The PDK used here is ASAP7 with modified .lib files: the timing, capacitance and power values were changed, while the .lef, .gds and wire RC files are unchanged. All results below are for the modified .lib, and differ from what the original PDK gives.

## config.mk

```make
export PLATFORM = asap7
export DESIGN_NAME = uart_frame_scheduler
export DESIGN_NICKNAME = d
export VERILOG_FILES = /design/src/rtl/uart_frame_scheduler.sv
export SDC_FILE = /design/constraint.sdc
export NUM_CORES = 1
export LEC_CHECK = 0
export BUFFER_PORTS_ARGS = -buffer_cell BUFx2_ASAP7_75t_R
export CELL_PAD_IN_SITES_DETAIL_PLACEMENT = 0
export CELL_PAD_IN_SITES_GLOBAL_PLACEMENT = 1
export CORE_ASPECT_RATIO = 0.7
export CORE_MARGIN = 1
export CORE_UTILIZATION = 42
export CORNER = TC
export DETAILED_ROUTE_END_ITERATION = 8
export PLACE_DENSITY_LB_ADDON = 0.1
export SYNTH_ARGS = -nofsm -noshare
export SYNTH_HDL_FRONTEND = slang
export SYNTH_SLANG_ARGS = --single-unit
export TC_NLDM_LIB_FILES = /design/modified/asap7sc7p5t_AO_RVT_TT_nldm_211120.lib /design/modified/asap7sc7p5t_INVBUF_RVT_TT_nldm_220122.lib /design/modified/asap7sc7p5t_OA_RVT_TT_nldm_211120.lib /design/modified/asap7sc7p5t_SIMPLE_RVT_TT_nldm_211120.lib /design/modified/asap7sc7p5t_SEQ_RVT_TT_nldm_220123.lib
```

## constraint.sdc

```tcl
# times in ps, capacitances in fF
create_clock -name clk -period 460 [get_ports clk]
set_input_delay 92 -clock clk [delete_from_list [all_inputs] [get_ports clk]]
set_output_delay 92 -clock clk [all_outputs]
set_load 1 [all_outputs]
```

## src/rtl/uart_frame_scheduler.sv

```systemverilog
// Shares one byte-level UART TX between periodic speed telemetry and asynchronous
// events, framing each as [SYNC, TYPE, P_HI, P_LO, CHK].
module uart_frame_scheduler #(
  parameter int unsigned PERIOD    = 50000,
  parameter logic [7:0]  SYNC_BYTE = 8'hA5,
  parameter int unsigned CNT_W     = 8
) (
  input  logic             clk,
  input  logic             rst_n,
  input  logic             en,
  input  logic [15:0]      speed_i,
  input  logic             evt_req,
  input  logic [7:0]       evt_code,
  output logic             evt_ack,
  input  logic             tx_busy,
  input  logic             tx_done,
  output logic             tx_start,
  output logic [7:0]       tx_data,
  output logic             frame_done,
  output logic             busy,
  output logic [CNT_W-1:0] overrun_cnt
);

  localparam int unsigned PW = (PERIOD > 2) ? $clog2(PERIOD) : 1;
  localparam logic [PW-1:0] LAST = PW'(PERIOD - 1);

  typedef enum logic [1:0] {IDLE, LOAD, SEND, WAIT} state_t;
  state_t state;

  logic [PW-1:0] period_cnt;
  logic          pending;
  logic          last_evt;
  logic [15:0]   spd_reg;
  logic [7:0]    f_type;
  logic [7:0]    f_hi;
  logic [7:0]    f_lo;
  logic [2:0]    idx;

  logic          tick;
  logic          evt_grant;
  logic          spd_grant;
  logic [7:0]    cur_byte;

  // A pending sample only counts while sampling is enabled, since en=0 drops it.
  // After an event frame, a waiting speed frame wins so neither source starves.
  always_comb begin
    tick      = en && (period_cnt == LAST);
    evt_grant = (state == IDLE) && evt_req && !(last_evt && pending && en);
    spd_grant = (state == IDLE) && pending && en && !evt_grant;
    case (idx)
      3'd0:    cur_byte = SYNC_BYTE;
      3'd1:    cur_byte = f_type;
      3'd2:    cur_byte = f_hi;
      3'd3:    cur_byte = f_lo;
      default: cur_byte = f_type ^ f_hi ^ f_lo;
    endcase
  end

  // A tick landing on a speed grant refills pending without counting as an overrun.
  always_ff @(posedge clk) begin
    if (!rst_n) begin
      period_cnt  <= '0;
      pending     <= 1'b0;
      spd_reg     <= '0;
      overrun_cnt <= '0;
    end else if (!en) begin
      period_cnt <= '0;
      pending    <= 1'b0;
    end else begin
      period_cnt <= tick ? '0 : period_cnt + 1'b1;
      if (tick) begin
        spd_reg <= speed_i;
        pending <= 1'b1;
        if (pending && !spd_grant && (overrun_cnt != '1))
          overrun_cnt <= overrun_cnt + 1'b1;
      end else if (spd_grant) begin
        pending <= 1'b0;
      end
    end
  end

  always_ff @(posedge clk) begin
    if (!rst_n) begin
      state      <= IDLE;
      idx        <= '0;
      f_type     <= '0;
      f_hi       <= '0;
      f_lo       <= '0;
      last_evt   <= 1'b0;
      evt_ack    <= 1'b0;
      tx_start   <= 1'b0;
      tx_data    <= '0;
      frame_done <= 1'b0;
      busy       <= 1'b0;
    end else begin
      evt_ack    <= 1'b0;
      tx_start   <= 1'b0;
      frame_done <= 1'b0;
      case (state)
        IDLE: begin
          if (evt_grant) begin
            evt_ack  <= 1'b1;
            f_type   <= 8'h02;
            f_hi     <= evt_code;
            f_lo     <= 8'h00;
            last_evt <= 1'b1;
            idx      <= '0;
            busy     <= 1'b1;
            state    <= LOAD;
          end else if (spd_grant) begin
            f_type   <= 8'h01;
            f_hi     <= spd_reg[15:8];
            f_lo     <= spd_reg[7:0];
            last_evt <= 1'b0;
            idx      <= '0;
            busy     <= 1'b1;
            state    <= LOAD;
          end
        end
        LOAD: state <= SEND;
        SEND: begin
          if (!tx_busy) begin
            tx_start <= 1'b1;
            tx_data  <= cur_byte;
            state    <= WAIT;
          end
        end
        WAIT: begin
          if (tx_done) begin
            if (idx == 3'd4) begin
              frame_done <= 1'b1;
              busy       <= 1'b0;
              state      <= IDLE;
            end else begin
              idx   <= idx + 3'd1;
              state <= SEND;
            end
          end
        end
        default: state <= IDLE;
      endcase
    end
  end

endmodule
```

## asap7_excerpts/config.mk

```make
# Excerpt of asap7/config.mk
# A value set with ?= is a default, which the design's own settings replace.
export DONT_USE_CELLS          = *x1p*_ASAP7* *xp*_ASAP7*
export DONT_USE_CELLS          += SDF* ICG*
export IO_PLACER_H             ?= M4
export IO_PLACER_V             ?= M5
export MIN_ROUTING_LAYER       ?= M2
export MIN_CLK_ROUTING_LAYER   ?= M4
export MAX_ROUTING_LAYER       ?= M7
```

## asap7_excerpts/tech.lef

```lef
# Excerpt of asap7/lef/asap7_tech_1x_201209.lef
LAYER M1
  TYPE ROUTING ;
  DIRECTION VERTICAL ;
  PITCH 0.036 ;
  WIDTH 0.018 ;
END M1
LAYER M2
  TYPE ROUTING ;
  DIRECTION HORIZONTAL ;
  WIDTH 0.018 ;
  PITCH 0.045 0.036 ;
END M2
LAYER M3
  TYPE ROUTING ;
  DIRECTION VERTICAL ;
  PITCH 0.036 ;
  WIDTH 0.018 ;
END M3
LAYER M4
  TYPE ROUTING ;
  DIRECTION HORIZONTAL ;
  PITCH 0.048 ;
  WIDTH 0.024 ;
END M4
LAYER M5
  TYPE ROUTING ;
  DIRECTION VERTICAL ;
  PITCH 0.048 ;
  WIDTH 0.024 ;
END M5
LAYER M6
  TYPE ROUTING ;
  DIRECTION HORIZONTAL ;
  PITCH 0.064 ;
  WIDTH 0.032 ;
END M6
LAYER M7
  TYPE ROUTING ;
  DIRECTION VERTICAL ;
  PITCH 0.064 ;
  WIDTH 0.032 ;
  TYPE ROUTING ;
  DIRECTION VERTICAL ;
END M7
# Excerpt of asap7/lef/asap7sc7p5t_28_R_1x_220121a.lef
SITE asap7sc7p5t
  CLASS CORE ;
  SIZE 0.054 BY 0.270 ;
END asap7sc7p5t
```

## asap7_excerpts/setRC.tcl

```tcl
# Excerpt of asap7/setRC.tcl
# Resistance in kohm and capacitance in fF, per um of wire. Final timing uses extracted values instead.
set_layer_rc -layer M2 -resistance 4.62311E-02 -capacitance 1.84542E-01
set_layer_rc -layer M3 -resistance 3.63251E-02 -capacitance 1.53955E-01
set_layer_rc -layer M4 -resistance 2.03083E-02 -capacitance 1.89434E-01
set_layer_rc -layer M5 -resistance 1.93005E-02 -capacitance 1.71593E-01
set_layer_rc -layer M6 -resistance 1.18619E-02 -capacitance 1.76146E-01
set_layer_rc -layer M7 -resistance 1.25311E-02 -capacitance 1.47030E-01
set_wire_rc -signal -resistance 3.23151E-02 -capacitance 1.73323E-01
set_wire_rc -clock -resistance 5.13971E-02 -capacitance 1.44549E-01
```

## asap7_excerpts/modified/cells.lib

```liberty
/* Modified .lib (not the original ASAP7 values) */
/* Excerpt of the modified library that the flow read. Cells: for some kinds of gate, the type with
   the most instances after synthesis of run 1. Some cells of the worst setup path after synthesis
   of run 1 are included. Some of that path's arcs have their delay table, with only the index
   points near the path's slews and loads. Where several tables fit an arc's edges, the slowest sets
   its delay; tables that set no delay on this path are left out. Further tables are examples, with
   their first few index points only. All files have the units and conditions of the first. Other
   cells, attributes and tables are omitted. */
/* /design/modified/asap7sc7p5t_AO_RVT_TT_nldm_211120.lib (modified) */
library (asap7sc7p5t_AO_RVT_TT_nldm_211120) {
  delay_model : table_lookup;
  capacitive_load_unit (1,ff);
  leakage_power_unit : "1pW";
  time_unit : "1ps";
  voltage_unit : "1V";
  nom_voltage : 0.7;
  lu_table_template (delay_template_7x7_x1) {
    variable_1 : input_net_transition;
    variable_2 : total_output_net_capacitance;
  }
  cell (AO21x1_ASAP7_75t_R) {
    area : 0.08748;
    leakage_power () {
      value : 129.826;
    }
    pin (Y) {
      direction : output;
      function : "(A1 * A2) + (B)";
      timing () {
        related_pin : "A1";
        timing_sense : positive_unate;
        timing_type : combinational;
        cell_rise (delay_template_7x7_x1) {
          index_1 ("5, 10, 20");
          index_2 ("0.72, 1.44, 2.88");
          values ( \
            "19.0162, 22.7486, 29.5307", \
            "20.2798, 24.0104, 30.7863", \
            "22.6008, 26.3353, 33.125" \
          );
        }
      }
    }
    pin (A1) {
      direction : input;
      capacitance : 0.511543;
      rise_capacitance : 0.511543;
      fall_capacitance : 0.503681;
    }
    pin (A2) {
      direction : input;
      capacitance : 0.524418;
      rise_capacitance : 0.524418;
      fall_capacitance : 0.524041;
    }
    pin (B) {
      direction : input;
      capacitance : 0.525078;
      rise_capacitance : 0.519349;
      fall_capacitance : 0.525078;
    }
  }
}
/* /design/modified/asap7sc7p5t_INVBUF_RVT_TT_nldm_220122.lib (modified) */
library (asap7sc7p5t_INVBUF_RVT_TT_nldm_211120) {
  lu_table_template (delay_template_7x7_x1) {
    variable_1 : input_net_transition;
    variable_2 : total_output_net_capacitance;
  }
  cell (BUFx12f_ASAP7_75t_R) {
    area : 0.26244;
    pin (Y) {
      direction : output;
      function : "A";
      timing () {
        related_pin : "A";
        timing_sense : positive_unate;
        timing_type : combinational;
        cell_fall (delay_template_7x7_x1) {
          index_1 ("10, 20, 40");
          index_2 ("5.76, 11.52, 23.04");
          values ( \
            "26.4572, 29.9129, 35.6901", \
            "31.5688, 35.0118, 40.749", \
            "40.2796, 43.8364, 49.7321" \
          );
        }
      }
    }
    pin (A) {
      direction : input;
      capacitance : 3.2566;
      rise_capacitance : 3.2566;
      fall_capacitance : 3.25456;
    }
  }
  cell (BUFx2_ASAP7_75t_R) {
    area : 0.0729;
    leakage_power () {
      value : 177.354;
    }
    pin (Y) {
      direction : output;
      function : "A";
    }
    pin (A) {
      direction : input;
      capacitance : 0.742648;
      rise_capacitance : 0.742648;
      fall_capacitance : 0.74258;
    }
  }
  cell (INVx1_ASAP7_75t_R) {
    area : 0.04374;
    leakage_power () {
      value : 74.6918;
    }
    pin (Y) {
      direction : output;
      function : "!A";
      timing () {
        related_pin : "A";
        timing_sense : negative_unate;
        timing_type : combinational;
        cell_rise (delay_template_7x7_x1) {
          index_1 ("5, 10, 20");
          index_2 ("0.72, 1.44, 2.88");
          values ( \
            "11.6731, 16.6317, 26.3226", \
            "14.7019, 19.6309, 29.2588", \
            "19.5925, 25.8039, 35.7682" \
          );
        }
      }
    }
    pin (A) {
      direction : input;
      capacitance : 0.719116;
      rise_capacitance : 0.719116;
      fall_capacitance : 0.718791;
    }
  }
}
/* /design/modified/asap7sc7p5t_OA_RVT_TT_nldm_211120.lib (modified) */
library (asap7sc7p5t_OA_RVT_TT_nldm_211120) {
  lu_table_template (delay_template_7x7_x1) {
    variable_1 : input_net_transition;
    variable_2 : total_output_net_capacitance;
  }
  power_lut_template (power_template_7x7_x1) {
    variable_1 : input_transition_time;
    variable_2 : total_output_net_capacitance;
  }
  cell (OA211x2_ASAP7_75t_R) {
    area : 0.11664;
    leakage_power () {
      value : 263.02;
    }
    pin (Y) {
      direction : output;
      function : "(A1 * B * C) + (A2 * B * C)";
      timing () {
        related_pin : "B";
        timing_sense : positive_unate;
        timing_type : combinational;
        when : "(A1 * !A2 * C)";
        cell_rise (delay_template_7x7_x1) {
          index_1 ("20, 40, 80");
          index_2 ("1.44, 2.88, 5.76");
          values ( \
            "56.2146, 63.8322, 76.5569", \
            "64.9064, 72.3836, 85.1808", \
            "77.1446, 85.0008, 97.9815" \
          );
        }
      }
      internal_power () {
        related_pin : "C";
        when : "(!A1 * A2 * B)";
        rise_power (power_template_7x7_x1) {
          index_1 ("5, 10");
          index_2 ("1.44, 2.88");
          values ( \
            "0.180626, 0.18656", \
            "0.178735, 0.184801" \
          );
        }
      }
    }
    pin (A1) {
      direction : input;
      capacitance : 0.605234;
      rise_capacitance : 0.599073;
      fall_capacitance : 0.605234;
    }
    pin (A2) {
      direction : input;
      capacitance : 0.640966;
      rise_capacitance : 0.640647;
      fall_capacitance : 0.640966;
    }
    pin (B) {
      direction : input;
      capacitance : 0.488327;
      rise_capacitance : 0.488327;
      fall_capacitance : 0.480561;
    }
    pin (C) {
      direction : input;
      capacitance : 0.501523;
      rise_capacitance : 0.501523;
      fall_capacitance : 0.490861;
    }
  }
}
/* /design/modified/asap7sc7p5t_SIMPLE_RVT_TT_nldm_211120.lib (modified) */
library (asap7sc7p5t_SIMPLE_RVT_TT_nldm_211120) {
  lu_table_template (delay_template_7x7_x1) {
    variable_1 : input_net_transition;
    variable_2 : total_output_net_capacitance;
  }
  power_lut_template (power_template_7x7_x1) {
    variable_1 : input_transition_time;
    variable_2 : total_output_net_capacitance;
  }
  cell (AND3x1_ASAP7_75t_R) {
    area : 0.08748;
    leakage_power () {
      value : 146.102;
    }
    pin (Y) {
      direction : output;
      function : "(A * B * C)";
      timing () {
        related_pin : "A";
        timing_sense : positive_unate;
        timing_type : combinational;
        cell_rise (delay_template_7x7_x1) {
          index_1 ("5, 10, 20");
          index_2 ("0.72, 1.44");
          values ( \
            "22.1222, 25.9425", \
            "23.431, 27.299", \
            "26.3258, 30.0825" \
          );
        }
      }
    }
    pin (A) {
      direction : input;
      capacitance : 0.695911;
      rise_capacitance : 0.69514;
      fall_capacitance : 0.695911;
    }
    pin (B) {
      direction : input;
      capacitance : 0.652558;
      rise_capacitance : 0.652558;
      fall_capacitance : 0.638499;
    }
    pin (C) {
      direction : input;
      capacitance : 0.651702;
      rise_capacitance : 0.651702;
      fall_capacitance : 0.636347;
    }
  }
  cell (NAND2x1_ASAP7_75t_R) {
    area : 0.08748;
    leakage_power () {
      value : 198.893;
    }
    pin (Y) {
      direction : output;
      function : "(!A) + (!B)";
      timing () {
        related_pin : "B";
        timing_sense : negative_unate;
        timing_type : combinational;
        cell_rise (delay_template_7x7_x1) {
          index_1 ("5, 10, 20");
          index_2 ("0.72, 1.44, 2.88");
          values ( \
            "11.2815, 15.3867, 23.2411", \
            "13.6171, 17.6459, 25.5167", \
            "17.8333, 22.4851, 30.353" \
          );
        }
      }
      internal_power () {
        related_pin : "B";
        rise_power (power_template_7x7_x1) {
          index_1 ("5, 10, 20");
          index_2 ("0.72, 1.44, 2.88");
          values ( \
            "0.153177, 0.15927, 0.164205", \
            "0.147151, 0.151925, 0.157447", \
            "0.14119, 0.144822, 0.150324" \
          );
        }
      }
    }
    pin (A) {
      direction : input;
      capacitance : 1.0892;
      rise_capacitance : 1.0892;
      fall_capacitance : 1.04937;
    }
    pin (B) {
      direction : input;
      capacitance : 1.08936;
      rise_capacitance : 1.08773;
      fall_capacitance : 1.08936;
    }
  }
  cell (NOR2x1_ASAP7_75t_R) {
    area : 0.08748;
    leakage_power () {
      value : 155.919;
    }
    pin (Y) {
      direction : output;
      function : "(!A * !B)";
      timing () {
        related_pin : "A";
        timing_sense : negative_unate;
        timing_type : combinational;
        cell_rise (delay_template_7x7_x1) {
          index_1 ("5, 10");
          index_2 ("0.72, 1.44, 2.88");
          values ( \
            "13.8642, 18.0554, 26.312", \
            "16.1104, 20.3346, 28.6341" \
          );
        }
      }
    }
    pin (A) {
      direction : input;
      capacitance : 1.06144;
      rise_capacitance : 1.02157;
      fall_capacitance : 1.06144;
    }
    pin (B) {
      direction : input;
      capacitance : 1.07821;
      rise_capacitance : 1.07821;
      fall_capacitance : 1.07559;
    }
  }
  cell (OR3x2_ASAP7_75t_R) {
    area : 0.10206;
    pin (Y) {
      direction : output;
      function : "(A) + (B) + (C)";
      timing () {
        related_pin : "C";
        timing_sense : positive_unate;
        timing_type : combinational;
        cell_fall (delay_template_7x7_x1) {
          index_1 ("10, 20, 40");
          index_2 ("2.88, 5.76");
          values ( \
            "43.5483, 50.6718", \
            "45.7366, 52.8961", \
            "49.9279, 57.0704" \
          );
        }
      }
    }
    pin (A) {
      direction : input;
      capacitance : 0.751154;
      rise_capacitance : 0.751154;
      fall_capacitance : 0.750211;
    }
    pin (B) {
      direction : input;
      capacitance : 0.699912;
      rise_capacitance : 0.685471;
      fall_capacitance : 0.699912;
    }
    pin (C) {
      direction : input;
      capacitance : 0.737197;
      rise_capacitance : 0.722497;
      fall_capacitance : 0.737197;
    }
  }
  cell (OR4x1_ASAP7_75t_R) {
    area : 0.10206;
    leakage_power () {
      value : 127.022;
    }
    pin (Y) {
      direction : output;
      function : "(A) + (B) + (C) + (D)";
    }
    pin (A) {
      direction : input;
      capacitance : 0.757142;
      rise_capacitance : 0.757142;
      fall_capacitance : 0.752472;
    }
    pin (B) {
      direction : input;
      capacitance : 0.700856;
      rise_capacitance : 0.687164;
      fall_capacitance : 0.700856;
    }
    pin (C) {
      direction : input;
      capacitance : 0.695677;
      rise_capacitance : 0.682027;
      fall_capacitance : 0.695677;
    }
    pin (D) {
      direction : input;
      capacitance : 0.720385;
      rise_capacitance : 0.704586;
      fall_capacitance : 0.720385;
    }
  }
  cell (XOR2x2_ASAP7_75t_R) {
    area : 0.16038;
    leakage_power () {
      value : 418.766;
    }
    pin (Y) {
      direction : output;
      function : "(A * !B) + (!A * B)";
      timing () {
        related_pin : "A";
        timing_sense : positive_unate;
        timing_type : combinational;
        when : "!B";
        cell_rise (delay_template_7x7_x1) {
          index_1 ("5, 10");
          index_2 ("1.44, 2.88, 5.76");
          values ( \
            "39.4194, 46.1048, 57.5624", \
            "41.4837, 48.1645, 59.6219" \
          );
        }
      }
    }
    pin (A) {
      direction : input;
      capacitance : 1.13263;
      rise_capacitance : 1.03215;
      fall_capacitance : 1.13263;
    }
    pin (B) {
      direction : input;
      capacitance : 1.1956;
      rise_capacitance : 1.1956;
      fall_capacitance : 1.18613;
    }
  }
}
/* /design/modified/asap7sc7p5t_SEQ_RVT_TT_nldm_220123.lib (modified) */
library (asap7sc7p5t_SEQ_RVT_TT_nldm_220123) {
  lu_table_template (delay_template_7x7) {
    variable_1 : input_net_transition;
    variable_2 : total_output_net_capacitance;
  }
  power_lut_template (passive_power_template_7x1) {
    variable_1 : input_transition_time;
  }
  cell (DFFHQNx1_ASAP7_75t_R) {
    area : 0.2916;
    leakage_power () {
      value : 326.227;
    }
    pin (QN) {
      direction : output;
      function : "IQN";
      timing () {
        related_pin : "CLK";
        timing_sense : non_unate;
        timing_type : rising_edge;
        cell_fall (delay_template_7x7) {
          index_1 ("5, 10");
          index_2 ("1.44, 2.88, 5.76, 11.52");
          values ( \
            "89.6135, 104.332, 126.327, 162.845", \
            "92.6887, 107.409, 129.404, 165.913" \
          );
        }
      }
    }
    pin (CLK) {
      direction : input;
      capacitance : 0.488978;
      rise_capacitance : 0.488701;
      fall_capacitance : 0.488978;
      internal_power () {
        when : "(!D * !QN)";
        fall_power (passive_power_template_7x1) {
          index_1 ("5, 10");
          values ( \
            "0.470546, 0.467732" \
          );
        }
      }
    }
    pin (D) {
      direction : input;
      capacitance : 0.575587;
      rise_capacitance : 0.575587;
      fall_capacitance : 0.572377;
    }
    ff (IQN,IQNN) {
      clocked_on : "CLK";
      next_state : "!D";
    }
  }
}
```

(results with the modified .lib)
### The excerpt's cells in the synthesized netlist of run 1

Instances and area
* DFFHQNx1: number 76, area of all instances 22.162 um2
* NAND2x1: number 55, area of all instances 4.811 um2
* INVx1: number 36, area of all instances 1.575 um2
* OA211x2: number 35, area of all instances 4.082 um2
* AND3x1: number 23, area of all instances 2.012 um2
* AO21x1: number 18, area of all instances 1.575 um2
* BUFx2: number 14, area of all instances 1.021 um2
* OR4x1: number 11, area of all instances 1.123 um2
* XOR2x2: number 10, area of all instances 1.604 um2
* NOR2x1: number 9, area of all instances 0.787 um2
* BUFx12f: number 2, area of all instances 0.525 um2
* OR3x2: number 1, area of all instances 0.102 um2
* types not in the excerpt (17): number 100, area of all instances 11.139 um2
* all cells: number 390, area of all instances 52.517 um2

### Worst setup path after synthesis of run 1, arc by arc

No wires, ideal clock.

* path kind: register to register
* clock arrival at the launching flip-flop: 0.0 ps

Arcs
* DFFHQNx1: arc CLK -> QN, edge in and out rise -> fall, input slew 0.0 ps, load capacitance 5.20 fF, arc delay 119.0 ps, output arrival 119.0 ps
* OR4x1: arc A -> Y, edge in and out fall -> fall, input slew 87.8 ps, load capacitance 3.16 fF, arc delay 67.9 ps, output arrival 186.9 ps
* OR4x1: arc D -> Y, edge in and out fall -> fall, input slew 34.7 ps, load capacitance 2.03 fF, arc delay 52.7 ps, output arrival 239.6 ps
* OR3x2: arc C -> Y, edge in and out fall -> fall, input slew 25.7 ps, load capacitance 3.25 fF, arc delay 47.9 ps, output arrival 287.5 ps
* BUFx12f: arc A -> Y, edge in and out fall -> fall, input slew 22.7 ps, load capacitance 12.64 fF, arc delay 36.7 ps, output arrival 324.2 ps
* BUFx12f: arc A -> Y, edge in and out fall -> fall, input slew 19.2 ps, load capacitance 10.78 fF, arc delay 34.2 ps, output arrival 358.4 ps
* NAND2x1: arc B -> Y, edge in and out fall -> rise, input slew 17.3 ps, load capacitance 0.49 fF, arc delay 15.3 ps, output arrival 373.6 ps
* OA211x2: arc B -> Y, edge in and out rise -> rise, input slew 30.0 ps, load capacitance 0.58 fF, arc delay 56.0 ps, output arrival 429.7 ps

* arrival time: 429.7 ps
* required time: 422.3 ps
* setup slack: -7.4 ps

(results with the modified .lib)
==> results of run 1 <==
## metrics by stage
step	utilization [%]	area, um^2	hold WS (ps)	cells	total power (uW)
CTS	49.0	60.0	7.16	528	329
global placement	47.7	58.4	98.3	512	224
floorplan	-	52.5	87.1	390	214
finish	49.1	60.1	11.7	529	326
global route	49.1	60.1	5.10	529	338
detailed placement	47.7	58.4	100	512	224
## layout by cell type, fill, tap and decap left out, types with 3 or more instances in the layout
| master | count |
|---|---|
| DFFHQNx1_ASAP7_75t_R | 76 |
| NAND2x1_ASAP7_75t_R | 55 |
| BUFx2_ASAP7_75t_R | 49 |
| INVx1_ASAP7_75t_R | 37 |
| OA211x2_ASAP7_75t_R | 35 |
| AND3x1_ASAP7_75t_R | 23 |
| BUFx3_ASAP7_75t_R | 23 |
| AND2x2_ASAP7_75t_R | 19 |
| OA21x2_ASAP7_75t_R | 18 |
| AO21x1_ASAP7_75t_R | 18 |
| OR4x1_ASAP7_75t_R | 11 |
| OR3x1_ASAP7_75t_R | 11 |
| XOR2x2_ASAP7_75t_R | 10 |
| NOR2x1_ASAP7_75t_R | 9 |
| OAI21x1_ASAP7_75t_R | 9 |
| BUFx4_ASAP7_75t_R | 9 |
| OAI22x1_ASAP7_75t_R | 8 |
| OR5x1_ASAP7_75t_R | 7 |
| OR2x2_ASAP7_75t_R | 6 |
| AOI21x1_ASAP7_75t_R | 4 |
| AOI211x1_ASAP7_75t_R | 3 |
| AO32x1_ASAP7_75t_R | 3 |
## logic make-up (layout without fill, tap and decap cells)
logic type	after synthesis	after routing
compound gates	102	102
xor+xnor	12	12
flops	76	76
buf+inv	54	125
simple gates	146	146
## power by group through the flow
stage,Combinational (uW),Sequential (uW),Clock [uW]
finish,46.0,171,110
global route,48.5,171,118
CTS,46.0,171,113
detailed placement,45.8,178,0
global placement,45.8,178,0
floorplan,35.7,178,0
## layout make-up
type | instances | area [um^2]
inverter | 36 | 1.57
sequential | 76 | 22.2
clock buffer | 13 | 1.39
tap | 68 | 1.98
clock inverter | 3 | 0.204
timing repair buffer | 73 | 5.73
multi-input combinational | 260 | 27.1
fill | 660 | 62.3
## how the worst min path moves through the flow
stage	from	end	slack, ps	cells past startpoint
finish	en	period_cnt[3]$_SDFF_PP0_	12	2
global route	en	period_cnt[3]$_SDFF_PP0_	5	2
floorplan	en	period_cnt[3]$_SDFF_PP0_	87	1
global placement	overrun_cnt[7]$_SDFFE_PN0P_	overrun_cnt[7]$_SDFFE_PN0P_	98	1
detailed placement	overrun_cnt[7]$_SDFFE_PN0P_	overrun_cnt[7]$_SDFFE_PN0P_	100	1
CTS	en	period_cnt[3]$_SDFF_PP0_	7	2
## worst max-delay path, cell delays in order, from the launching register on
cell,delay (ps)
DFFHQNx1_ASAP7_75t_R,121
OR4x1_ASAP7_75t_R,64
OR4x1_ASAP7_75t_R,53
OR3x4_ASAP7_75t_R,83
NAND2x1_ASAP7_75t_R,30
OA211x2_ASAP7_75t_R,58
## timing repair
action | 4_1_cts | 5_1_grt
hold buffers | 0 | 0
endpoints found under the setup margin | 0 | 14
setup buffers | 0 | 1
gates resized for setup | 0 | 1
## routing by layer
| layer | share of wire, % | routed length (um) |
|---|---|---|
| M7 | 0 | 0 |
| M6 | 0 | 0 |
| M5 | 2.1 | 21 |
| M4 | 9.1 | 89 |
| M3 | 39 | 385 |
| M2 | 49 | 484 |
==> insert_results.sql, run 1 <==
INSERT INTO impl_metrics (metric_group, metric, value, unit) VALUES
('power_and_ir_drop', 'worst_supply_voltage_drop_on_vdd', '0.00172', 'V'),
('synthesis', 'synth_compound_area_share', '22.5', '%'),
('worst_setup_path', 'worst_r2r_path_depth', '5', ''),
('synthesis', 'syn_inst', '390', ''),
('synthesis', 'synth_top_cell_area_share', '42.2', '%'),
('synthesis', 'synth_xor_xnor_area_share', '3.66', '%'),
('power_and_ir_drop', 'clock_power_share', '33.6', '%'),
('global_routing', 'globalRoutem4Util', '3.13', '%'),
('die', 'ios', '50', ''),
('worst_setup_path', 'critical_path_peak_fanout', '19', ''),
('timing', 'timing.setup.tns', '0', 'ps'),
('timing', 'grt_setup_unrepaired', 'no', ''),
('worst_setup_path', 'worst-setup-path-type', 'reg -> reg', ''),
('status', 'status', 'completed', ''),
('power_and_ir_drop', 'switching_share', '31.5', '%'),
('timing', 'drv_slew', '0', ''),
('cts', 'cts-root-buf', 'BUFx4_ASAP7_75t_R', ''),
('die', 'floorplan.rows', '34', ''),
('run', 'max_cap_violations', '0', ''),
('final_layout', 'drive_above_1_share', '39.5', '%'),
('final_layout', 'num_antenna_cells', '0', ''),
('routing', 'total_wirelength_of_the_detailed_routed_design', '981', 'um'),
('global_routing', 'grtUsagem2', '19.1', '%'),
('routing', 'drt-vias-per-instance', '6.84', ''),
('synthesis', 'syn-cell-area', '52.5', 'um^2'),
('die', 'core_area', '122', 'um^2'),
('synthesis', 'simple_gate_share_of_the_synthesized_area', '25.4', '%'),
('power_and_ir_drop', 'leakagePower', '0.0852', 'uW'),
('timing', 'fin_crit_sh', '95.8', '%'),
('synthesis', 'ys_types', '29', ''),
('worst_setup_path', 'cp_data_required_time', '538', 'ps'),
('global_routing', 'grt_max_degree', '24', ''),
('routing', 'routed-via-count', '3616', ''),
('synthesis', 'ys_async_sr_fraction', '0', '%'),
('routing', 'drtIter0Drc', '138', ''),
('cts', 'max-clock-path-buffers', '2', ''),
('cts', 'cts_h_tree_depth', '3', ''),
('timing', 'fin_skew', '6.21', 'ps'),
('timing', 'worst_slew_pin_slew', '178', 'ps'),
('synthesis', 'synthMostInstantiatedCell', 'DFFHQNx1_ASAP7_75t_R', ''),
('power_and_ir_drop', 'power_frac_comb', '14.1', '%'),
('cts', 'cts.reportedPaths.clkPinSlew', '35', 'ps'),
('global_routing', 'first_global_vias', '3301', ''),
('global_routing', 'global_route_wire_length_before_repair', '1.60', 'mm'),
('synthesis', 'ys_dominant_reg_cell', 'DFFHQNx1_ASAP7_75t_R', ''),
('synthesis', 'ys_seq_area_share', '42.2', '%'),
('synthesis', 'synthesis.area_per_instance', '0.135', 'um^2'),
('routing', 'postRouteAntennaNets', '0', ''),
('cts', 'clock_sink_total', '76', ''),
('routing', 'drc', '0', ''),
('global_routing', 'grt_overflow', '0', ''),
('timing', 'timing.final.hold_violations', '0', ''),
('place', 'place.port_buffers', '49', ''),
('cts', 'cts_made_buffers', '9', ''),
('worst_setup_path', 'critPathArrivalTime', '519', 'ps'),
('synthesis', 'synth_top_cells_by_count', 'DFFHQNx1_ASAP7_75t_R (76), NAND2x1_ASAP7_75t_R (55), INVx1_ASAP7_75t_R (36)', ''),
('synthesis', 'synthAdderAreaFrac', '0', '%'),
('place', 'place.detailed.hpwl', '717', 'um'),
('global_routing', 'global_route.usage.total', '7.33', '%'),
('cts', 'cts_tree', 'built', ''),
('synthesis', 'synth_top_cells_by_area', 'DFFHQNx1_ASAP7_75t_R (42%), NAND2x1_ASAP7_75t_R (9.2%), OA211x2_ASAP7_75t_R (7.8%), AND3x1_ASAP7_75t_R (3.8%), OA21x2_ASAP7_75t_R (3.5%)', ''),
('power_and_ir_drop', 'intPower', '223', 'uW'),
('worst_setup_path', 'worst_setup_path_startpoint', 'period_cnt[2]$_SDFF_PP0_', ''),
('timing', 'max_slew_margin', '44.4', '%'),
('synthesis', 'ys_ff_latch', '76', ''),
('timing', 'minimum_setup_slack_in_the_final_design', '19.2', 'ps'),
('timing', 'clock.fmax', '2270', 'MHz'),
('routing', 'dr.pass1.iters', '3', ''),
('synthesis', 'synth_comb_area_leader', 'simple AND/OR/NAND/NOR gates', ''),
('worst_setup_path', 'critical_path.reg2reg.startpoint', 'period_cnt[2]$_SDFF_PP0_', ''),
('place', 'place_ws', '10.1', 'ps');
(Power assumes the default switching activity.)
==> run 2: changes to the inputs <==
--- a/config.mk
+++ b/config.mk
@@ -5,6 +5,7 @@
 export SDC_FILE = /design/constraint.sdc
 export NUM_CORES = 1
 export LEC_CHECK = 0
+export ABC_AREA = 1
 export BUFFER_PORTS_ARGS = -buffer_cell BUFx2_ASAP7_75t_R
 export CELL_PAD_IN_SITES_DETAIL_PLACEMENT = 0
 export CELL_PAD_IN_SITES_GLOBAL_PLACEMENT = 1
(results with the modified .lib)
==> run 2 against run 1 <==
Against the previous run:
- highest routed layer unchanged
- final cell count rose by 12%
- wire length rose by 3.7%
- critical path depth fell by 3
- via count rose by 6.7%
- synthesized cell count rose by 19%
- largest power group unchanged
- sequential power barely moved
- non-clock buffer count fell by 13
- total power rose by 5.7%
- design area rose by 5.6%
==> insert_results.sql, run 2 <==
INSERT INTO impl_metrics (metric_group, metric, value, unit) VALUES
('status', 'status', 'completed', ''),
('global_routing', 'global_route_wire_length_before_repair', '1.67', 'mm'),
('routing', 'dr.pass1.iters', '3', ''),
('min_path', 'hold_path_startpoint', 'speed_i[0]', ''),
('min_path', 'hold-path-endpoint', 'spd_reg[0]$_SDFFE_PN0P_', ''),
('timing', 'timing.setup.tns', '0', 'ps'),
('timing', 'finalWorstPathRequiredPeriod', '430', 'ps'),
('die', 'fp.dieArea', '186', 'um^2'),
('power_and_ir_drop', 'worst_supply_voltage_drop_on_vdd', '0.00141', 'V'),
('routing', 'routed_wire_length_per_instance', '1.71', 'um'),
('cts', 'cts.reportedPaths.clkPinSlew', '36', 'ps'),
('cts', 'cts-root-buf', 'BUFx4_ASAP7_75t_R', ''),
('global_routing', 'first_global_vias', '3577', ''),
('worst_setup_path', 'regToRegEndpoint', 'spd_reg[0]$_SDFFE_PN0P_', ''),
('routing', 'wl_m4', '82', 'um'),
('routing', 'detailroute.wirelength.m3', '412', 'um'),
('place', 'place.port_buffers', '49', ''),
('cts', 'clock_sink_total', '76', ''),
('timing', 'max_slew_margin', '48.8', '%'),
('place', 'placedInstanceArea', '61.7', 'um^2'),
('synthesis', 'ys_types', '33', ''),
('routing', 'postRouteAntennaNets', '0', ''),
('cts', 'post_cts_resized', '0', ''),
('worst_setup_path', 'timing.critical_path.cells', 'INVx1 -> BUFx2', ''),
('synthesis', 'syn-num-nets', '493', ''),
('cts', 'max-clock-path-buffers', '2', ''),
('synthesis', 'synth_top_cells_by_area', 'DFFHQNx1_ASAP7_75t_R (39%), AO21x1_ASAP7_75t_R (12%), AOI21x1_ASAP7_75t_R (9.1%), INVx1_ASAP7_75t_R (5.8%), AND3x1_ASAP7_75t_R (5.3%)', ''),
('final_layout', 'finish.net_count', '550', ''),
('synthesis', 'ys_ff_latch', '76', ''),
('worst_setup_path', 'critical_path_peak_fanout', '5', ''),
('timing', 'timing.final.hold_violations', '0', ''),
('worst_setup_path', 'start_kind', 'flop', ''),
('worst_setup_path', 'setup.worst_path.end_class', 'primary output', ''),
('global_routing', 'global_route.usage.total', '7.03', '%'),
('worst_setup_path', 'worst_r2r_path_depth', '7', ''),
('cts', 'cts_h_tree_depth', '3', ''),
('worst_setup_path', 'r2r_setup_slack', '35', 'ps'),
('synthesis', 'post_synth_top_area_cell', 'DFFHQNx1_ASAP7_75t_R', ''),
('die', 'die_h', '11.7', 'um'),
('worst_setup_path', 'critPathArrivalTime', '338', 'ps'),
('timing', 'fin_crit_sh', '93.5', '%'),
('worst_setup_path', 'worst-setup-path-type', 'reg -> out', ''),
('cts', 'cts_tree', 'built', ''),
('synthesis', 'ys_seq_area_share', '39.2', '%'),
('final_layout', 'core_utilization_of_the_finished_layout', '48.6', '%'),
('place', 'place.detailed.hpwl', '771', 'um'),
('routing', 'routed-via-count', '3858', ''),
('worst_setup_path', 'cp_data_required_time', '368', 'ps'),
('synthesis', 'ys_dominant_reg_cell', 'DFFHQNx1_ASAP7_75t_R', ''),
('global_routing', 'grt_overflow', '0', ''),
('place', 'routabilityCongestion', '0.551', ''),
('timing', 'worst_slew_pin_slew', '164', 'ps'),
('synthesis', 'syn-cell-area', '56.5', 'um^2'),
('cts', 'number_of_buffers_added_for_setup_after_cts', '0', ''),
('min_path', 'holdPathStages', '3', ''),
('worst_setup_path', 'critical_path.reg2reg.startpoint', 'period_cnt[0]$_SDFF_PP0_', ''),
('die', 'core_area', '131', 'um^2'),
('synthesis', 'synthMostInstantiatedCell', 'DFFHQNx1_ASAP7_75t_R', ''),
('worst_setup_path', 'critical_path_slowest_stage_cell', 'DFFHQNx1_ASAP7_75t_R', ''),
('final_layout', 'mostFrequentLayoutCell', 'DFFHQNx1_ASAP7_75t_R', ''),
('synthesis', 'synthesis.area_per_instance', '0.122', 'um^2'),
('die', 'ios', '50', ''),
('synthesis', 'yosysWarningCount', '1', ''),
('timing', 'clock.fmax', '2320', 'MHz'),
('min_path', 'timing.hold.worst.class', 'in -> reg', ''),
('cts', 'insertion_delay', '103', 'ps'),
('power_and_ir_drop', 'leakagePower', '0.0806', 'uW'),
('synthesis', 'synth_top_cell_area_share', '39.2', '%'),
('routing', 'total_wirelength_of_the_detailed_routed_design', '1.02', 'mm'),
('timing', 'fin_skew', '7.60', 'ps'),
('power_and_ir_drop', 'cellPowerDensity', '5440', 'nW/um^2'),
('final_layout', 'design_area', '63.5', 'um^2'),
('global_routing', 'grt_max_degree', '43', ''),
('timing', 'setup_violations', '0', ''),
('die', 'initial_utilization', '43.3', '%'),
('run', 'max_cap_violations', '0', ''),
('die', 'die_width', '15.9', 'um'),
('synthesis', 'synth_top_cells_by_count', 'DFFHQNx1_ASAP7_75t_R (76), AO21x1_ASAP7_75t_R (75), INVx1_ASAP7_75t_R (75)', ''),
('routing', 'route.layer.m2.wl', '494', 'um'),
('worst_setup_path', 'slowest_delay', '136', 'ps'),
('final_layout', 'drive_above_1_share', '26.7', '%'),
('routing', 'drc', '0', ''),
('die', 'floorplan.rows', '35', ''),
('routing', 'drt-vias-per-instance', '6.48', ''),
('timing', 'grt_setup_unrepaired', 'no', ''),
('final_layout', 'syn_to_final_growth', '12.3', '%'),
('synthesis', 'ys_async_sr_fraction', '0', '%'),
('timing', 'drv_slew', '0', ''),
('synthesis', 'syn_inst', '463', ''),
('cts', 'cts_made_buffers', '9', ''),
('final_layout', 'num_antenna_cells', '0', ''),
('final_layout', 'final_cell_mix', 'DFFHQNx1_ASAP7_75t_R (76), AO21x1_ASAP7_75t_R (75), INVx1_ASAP7_75t_R (74)', ''),
('routing', 'drtIter0Drc', '58', '');
## run 2: cells by family after synthesis
| logic type | after synthesis | synth area share (%) |
|---|---|---|
| AO/OA/AOI/OAI | 140 | 26.0 |
| buffers and inverters | 97 | 9.16 |
| flip-flops | 76 | 39.2 |
| XOR/XNOR | 9 | 2.55 |
| AND/OR/NAND/NOR | 141 | 23.1 |
## run 2: critical path, delay by kind of cell (launching register included)
kind / cells / cell delay, ps
flip-flops: 1 / 136
buffers and inverters: 2 / 99
## run 2: timing repair
action,4_1_cts,5_1_grt
endpoints found under the setup margin,0,0
endpoints found under the hold margin,1,0
hold buffers,1,0
## run 2: area by class of cell
cell class	count	area (um^2)
clock buffers	13	1.39
clock inverters	3	0.277
fillers	691	67.2
inverters	83	3.85
multi-input cells	290	29.2
flip-flops and latches	76	22.2
well taps	70	2.04
repair buffers	60	4.58
## run 2: worst max-delay path by stage
stage	from	end	slack (ps)	depth (start not counted)
2_1_floorplan	state[0]$_SDFFE_PN0P_	overrun_cnt[0]$_SDFFE_PN0P_	62	6
3_3_place_gp	pending$_SDFFE_PN0P_	f_lo[6]$_SDFFE_PN0P_	45	6
3_5_place_dp	period_cnt[0]$_SDFF_PP0_	spd_reg[0]$_SDFFE_PN0P_	41	7
4_1_cts	overrun_cnt[0]$_SDFFE_PN0P_	overrun_cnt[0]	23	2
5_1_grt	overrun_cnt[0]$_SDFFE_PN0P_	overrun_cnt[0]	8	2
6_report	overrun_cnt[0]$_SDFFE_PN0P_	overrun_cnt[0]	30	2
## run 2: per-layer routing
metal	GRT usage (%)	share of wire [%]	up-vias
M2	18.8	49	2026
M5	1.77	2.8	0
M6	0	0	0
M4	2.92	8.1	32
M3	11.3	41	159
M1	-	-	1641
M7	0	0	-
## run 2: stage by stage
step	total power (uW)	setup slack, ps	cells	hold WS, ps
2_1_floorplan	227	61.7	463	85.5
3_3_place_gp	238	44.8	578	89.9
3_5_place_dp	238	41.0	578	90.3
4_1_cts	348	23.0	595	1.76
5_1_grt	358	7.73	595	0.0303
6_report	345	29.8	595	4.76
## run 2: report_power, final
part	switching, uW	internal [uW]
registers	6.34	168
logic	35.4	20.8
clock network	75.6	38.7
total	117	228
==> run 3: changes to the inputs <==
--- a/config.mk
+++ b/config.mk
@@ -14,7 +14,7 @@
 export CORE_UTILIZATION = 42
 export CORNER = TC
 export DETAILED_ROUTE_END_ITERATION = 8
-export PLACE_DENSITY_LB_ADDON = 0.1
+export PLACE_DENSITY = 0.75
 export SYNTH_ARGS = -nofsm -noshare
 export SYNTH_HDL_FRONTEND = slang
 export SYNTH_SLANG_ARGS = --single-unit
(results with the modified .lib)
==> run 3 against run 2 <==
Against the previous run:
- core utilization fell by 0.19 points
- worst setup slack got worse by 1.4 ps
- wire length rose by 0.59%
- non-clock buffer count did not move
- critical path type unchanged
- largest cell class unchanged
- largest power group unchanged
==> insert_results.sql, run 3 (synthesis gave the netlist of run 2 again) <==
INSERT INTO impl_metrics (metric_group, metric, value, unit) VALUES
('worst_setup_path', 'start_kind', 'flop', ''),
('place', 'place.detailed.hpwl', '777', 'um'),
('place', 'place.port_buffers', '49', ''),
('routing', 'drtIter0Drc', '86', ''),
('cts', 'cts_made_buffers', '9', ''),
('place', 'routabilityCongestion', '0.550', ''),
('cts', 'cts_tree', 'built', ''),
('die', 'ios', '50', ''),
('timing', 'setup_violations', '0', ''),
('final_layout', 'num_antenna_cells', '0', ''),
('global_routing', 'grtUsagem2', '18.2', '%'),
('routing', 'total_wirelength_of_the_detailed_routed_design', '1.02', 'mm'),
('die', 'core_area', '131', 'um^2'),
('routing', 'routed-via-count', '3832', ''),
('die', 'initial_utilization', '43.3', '%'),
('min_path', 'timing.hold.worst.class', 'in -> reg', ''),
('global_routing', 'gr-usage-m3', '11.5', '%'),
('final_layout', 'final_cell_mix', 'INVx1_ASAP7_75t_R (76), DFFHQNx1_ASAP7_75t_R (76), AO21x1_ASAP7_75t_R (75)', ''),
('place', 'place_ws', '38.4', 'ps'),
('power_and_ir_drop', 'leakagePower', '0.0801', 'uW'),
('status', 'status', 'completed', ''),
('final_layout', 'post_layout_nonfiller_instances', '595', ''),
('worst_setup_path', 'critical_path_peak_fanout', '5', ''),
('worst_setup_path', 'setup.worst_path.end_class', 'primary output', ''),
('timing', 'clock.fmax', '2320', 'MHz'),
('cts', 'cts_h_tree_depth', '3', ''),
('timing', 'timing.setup.tns', '0', 'ps'),
('global_routing', 'grt_overflow', '0', ''),
('timing', 'finalWorstPathRequiredPeriod', '432', 'ps'),
('cts', 'cts-root-buf', 'BUFx4_ASAP7_75t_R', ''),
('routing', 'drt-vias-per-instance', '6.44', ''),
('cts', 'max-clock-path-buffers', '2', ''),
('final_layout', 'drive_above_1_share', '26.3', '%'),
('place', 'dpl.cell_count', '578', ''),
('cts', 'clock_sink_total', '76', ''),
('power_and_ir_drop', 'worst_supply_voltage_drop_on_vdd', '0.00184', 'V'),
('cts', 'cts.reportedPaths.clkPinSlew', '36', 'ps'),
('worst_setup_path', 'slowest_delay', '135', 'ps'),
('worst_setup_path', 'worst-setup-path-type', 'reg -> out', ''),
('timing', 'max_slew_margin', '48.3', '%'),
('die', 'fp.dieArea', '186', 'um^2'),
('routing', 'drc', '0', ''),
('routing', 'routed_wire_length_per_instance', '1.72', 'um'),
('timing', 'fin_skew', '7.43', 'ps'),
('timing', 'grt_setup_unrepaired', 'no', ''),
('final_layout', 'finish.net_count', '550', ''),
('final_layout', 'syn_to_final_growth', '11.9', '%'),
('timing', 'minimum_setup_slack_in_the_final_design', '28.4', 'ps'),
('worst_setup_path', 'cp_data_required_time', '368', 'ps'),
('power_and_ir_drop', 'cellPowerDensity', '5310', 'nW/um^2'),
('cts', 'number_of_buffers_added_for_setup_after_cts', '0', ''),
('run', 'max_cap_violations', '0', ''),
('global_routing', 'grt_max_degree', '27', ''),
('cts', 'insertion_delay', '102', 'ps'),
('global_routing', 'globalRoutem4Util', '2.69', '%'),
('global_routing', 'global_route.usage.total', '6.94', '%'),
('timing', 'timing.final.hold_violations', '0', ''),
('global_routing', 'global_route_wire_length_before_repair', '1.66', 'mm'),
('worst_setup_path', 'timing.critical_path.cells', 'INVx1 -> BUFx2', ''),
('die', 'die_width', '15.9', 'um'),
('die', 'floorplan.rows', '35', ''),
('timing', 'drv_slew', '0', ''),
('timing', 'worst_slew_pin_slew', '166', 'ps'),
('timing', 'fin_crit_sh', '93.8', '%'),
('global_routing', 'globalRoute.busiestLayer', 'M2', ''),
('global_routing', 'first_global_vias', '3674', ''),
('routing', 'postRouteAntennaNets', '0', ''),
('routing', 'dr.pass1.iters', '4', ''),
('worst_setup_path', 'critical_path_slowest_stage_cell', 'DFFHQNx1_ASAP7_75t_R', ''),
('worst_setup_path', 'critPathArrivalTime', '340', 'ps'),
('timing', 'holdWs', '5.09', 'ps'),
('die', 'die_h', '11.7', 'um');
## run 3: cell count changes in the layout (fill, tap and decap cells not counted), sizes merged
cell | previous run | this run
BUF | 73 | 71
INV | 86 | 88
## run 3: path summary, 6_finish.rpt
check | from | end | depth (start not counted) | slack [ps]
setup / recovery | overrun_cnt[0]$_SDFFE_PN0P_ | overrun_cnt[0] | 2 | 28
hold / removal | speed_i[15] | spd_reg[15]$_SDFFE_PN0P_ | 3 | 5
setup reg to reg | period_cnt[0]$_SDFF_PP0_ | spd_reg[0]$_SDFFE_PN0P_ | 7 | 29
hold reg to reg | spd_reg[11]$_SDFFE_PN0P_ | spd_reg[11]$_SDFFE_PN0P_ | 1 | 88
## run 3: power breakdown
| group | switching, uW | internal (uW) |
|---|---|---|
| sequential | 6.41 | 168 |
| clock | 72.0 | 33.3 |
| combinational | 35.3 | 20.5 |
| total | 114 | 222 |
## run 3: metrics by stage
stage	utilization [%]	total power, uW	cell area [um^2]
CTS	48.4	339	63.2
floorplan	-	227	56.5
finish	48.4	336	63.2
global route	48.4	349	63.2
detailed placement	47.2	238	61.7
global placement	47.2	238	61.7
## run 3: per-layer routing
metal  routed length [um]  vias up  share of wire [%]
M2                    495     2014                 48
M4                     71       39                6.9
M6                      0        0                  0
M5                     32        0                3.1
M7                      0        -                  0
M3                    424      138                 41
M1                      -     1641                  -
## run 3: cell type report
cell class,instances,area (um^2)
Clock inverter,5,0.321
Sequential cell,76,22.2
Fill cell,712,67.4
Timing Repair Buffer,60,4.52
Inverter,83,3.85
Tap cell,70,2.04
Multi-Input combinational cell,290,29.2
Clock buffer,11,1.15
## run 3: worst max-delay path: cells and delay by family, from the launching register on
family	cells	cell delay, ps
buffers and inverters	2	101
flip-flops	1	135
## run 3: repair_timing
action / in CTS / in global routing
hold endpoints to repair: 1 / 0
hold buffers: 1 / 0
gates resized for setup: 0 / 0
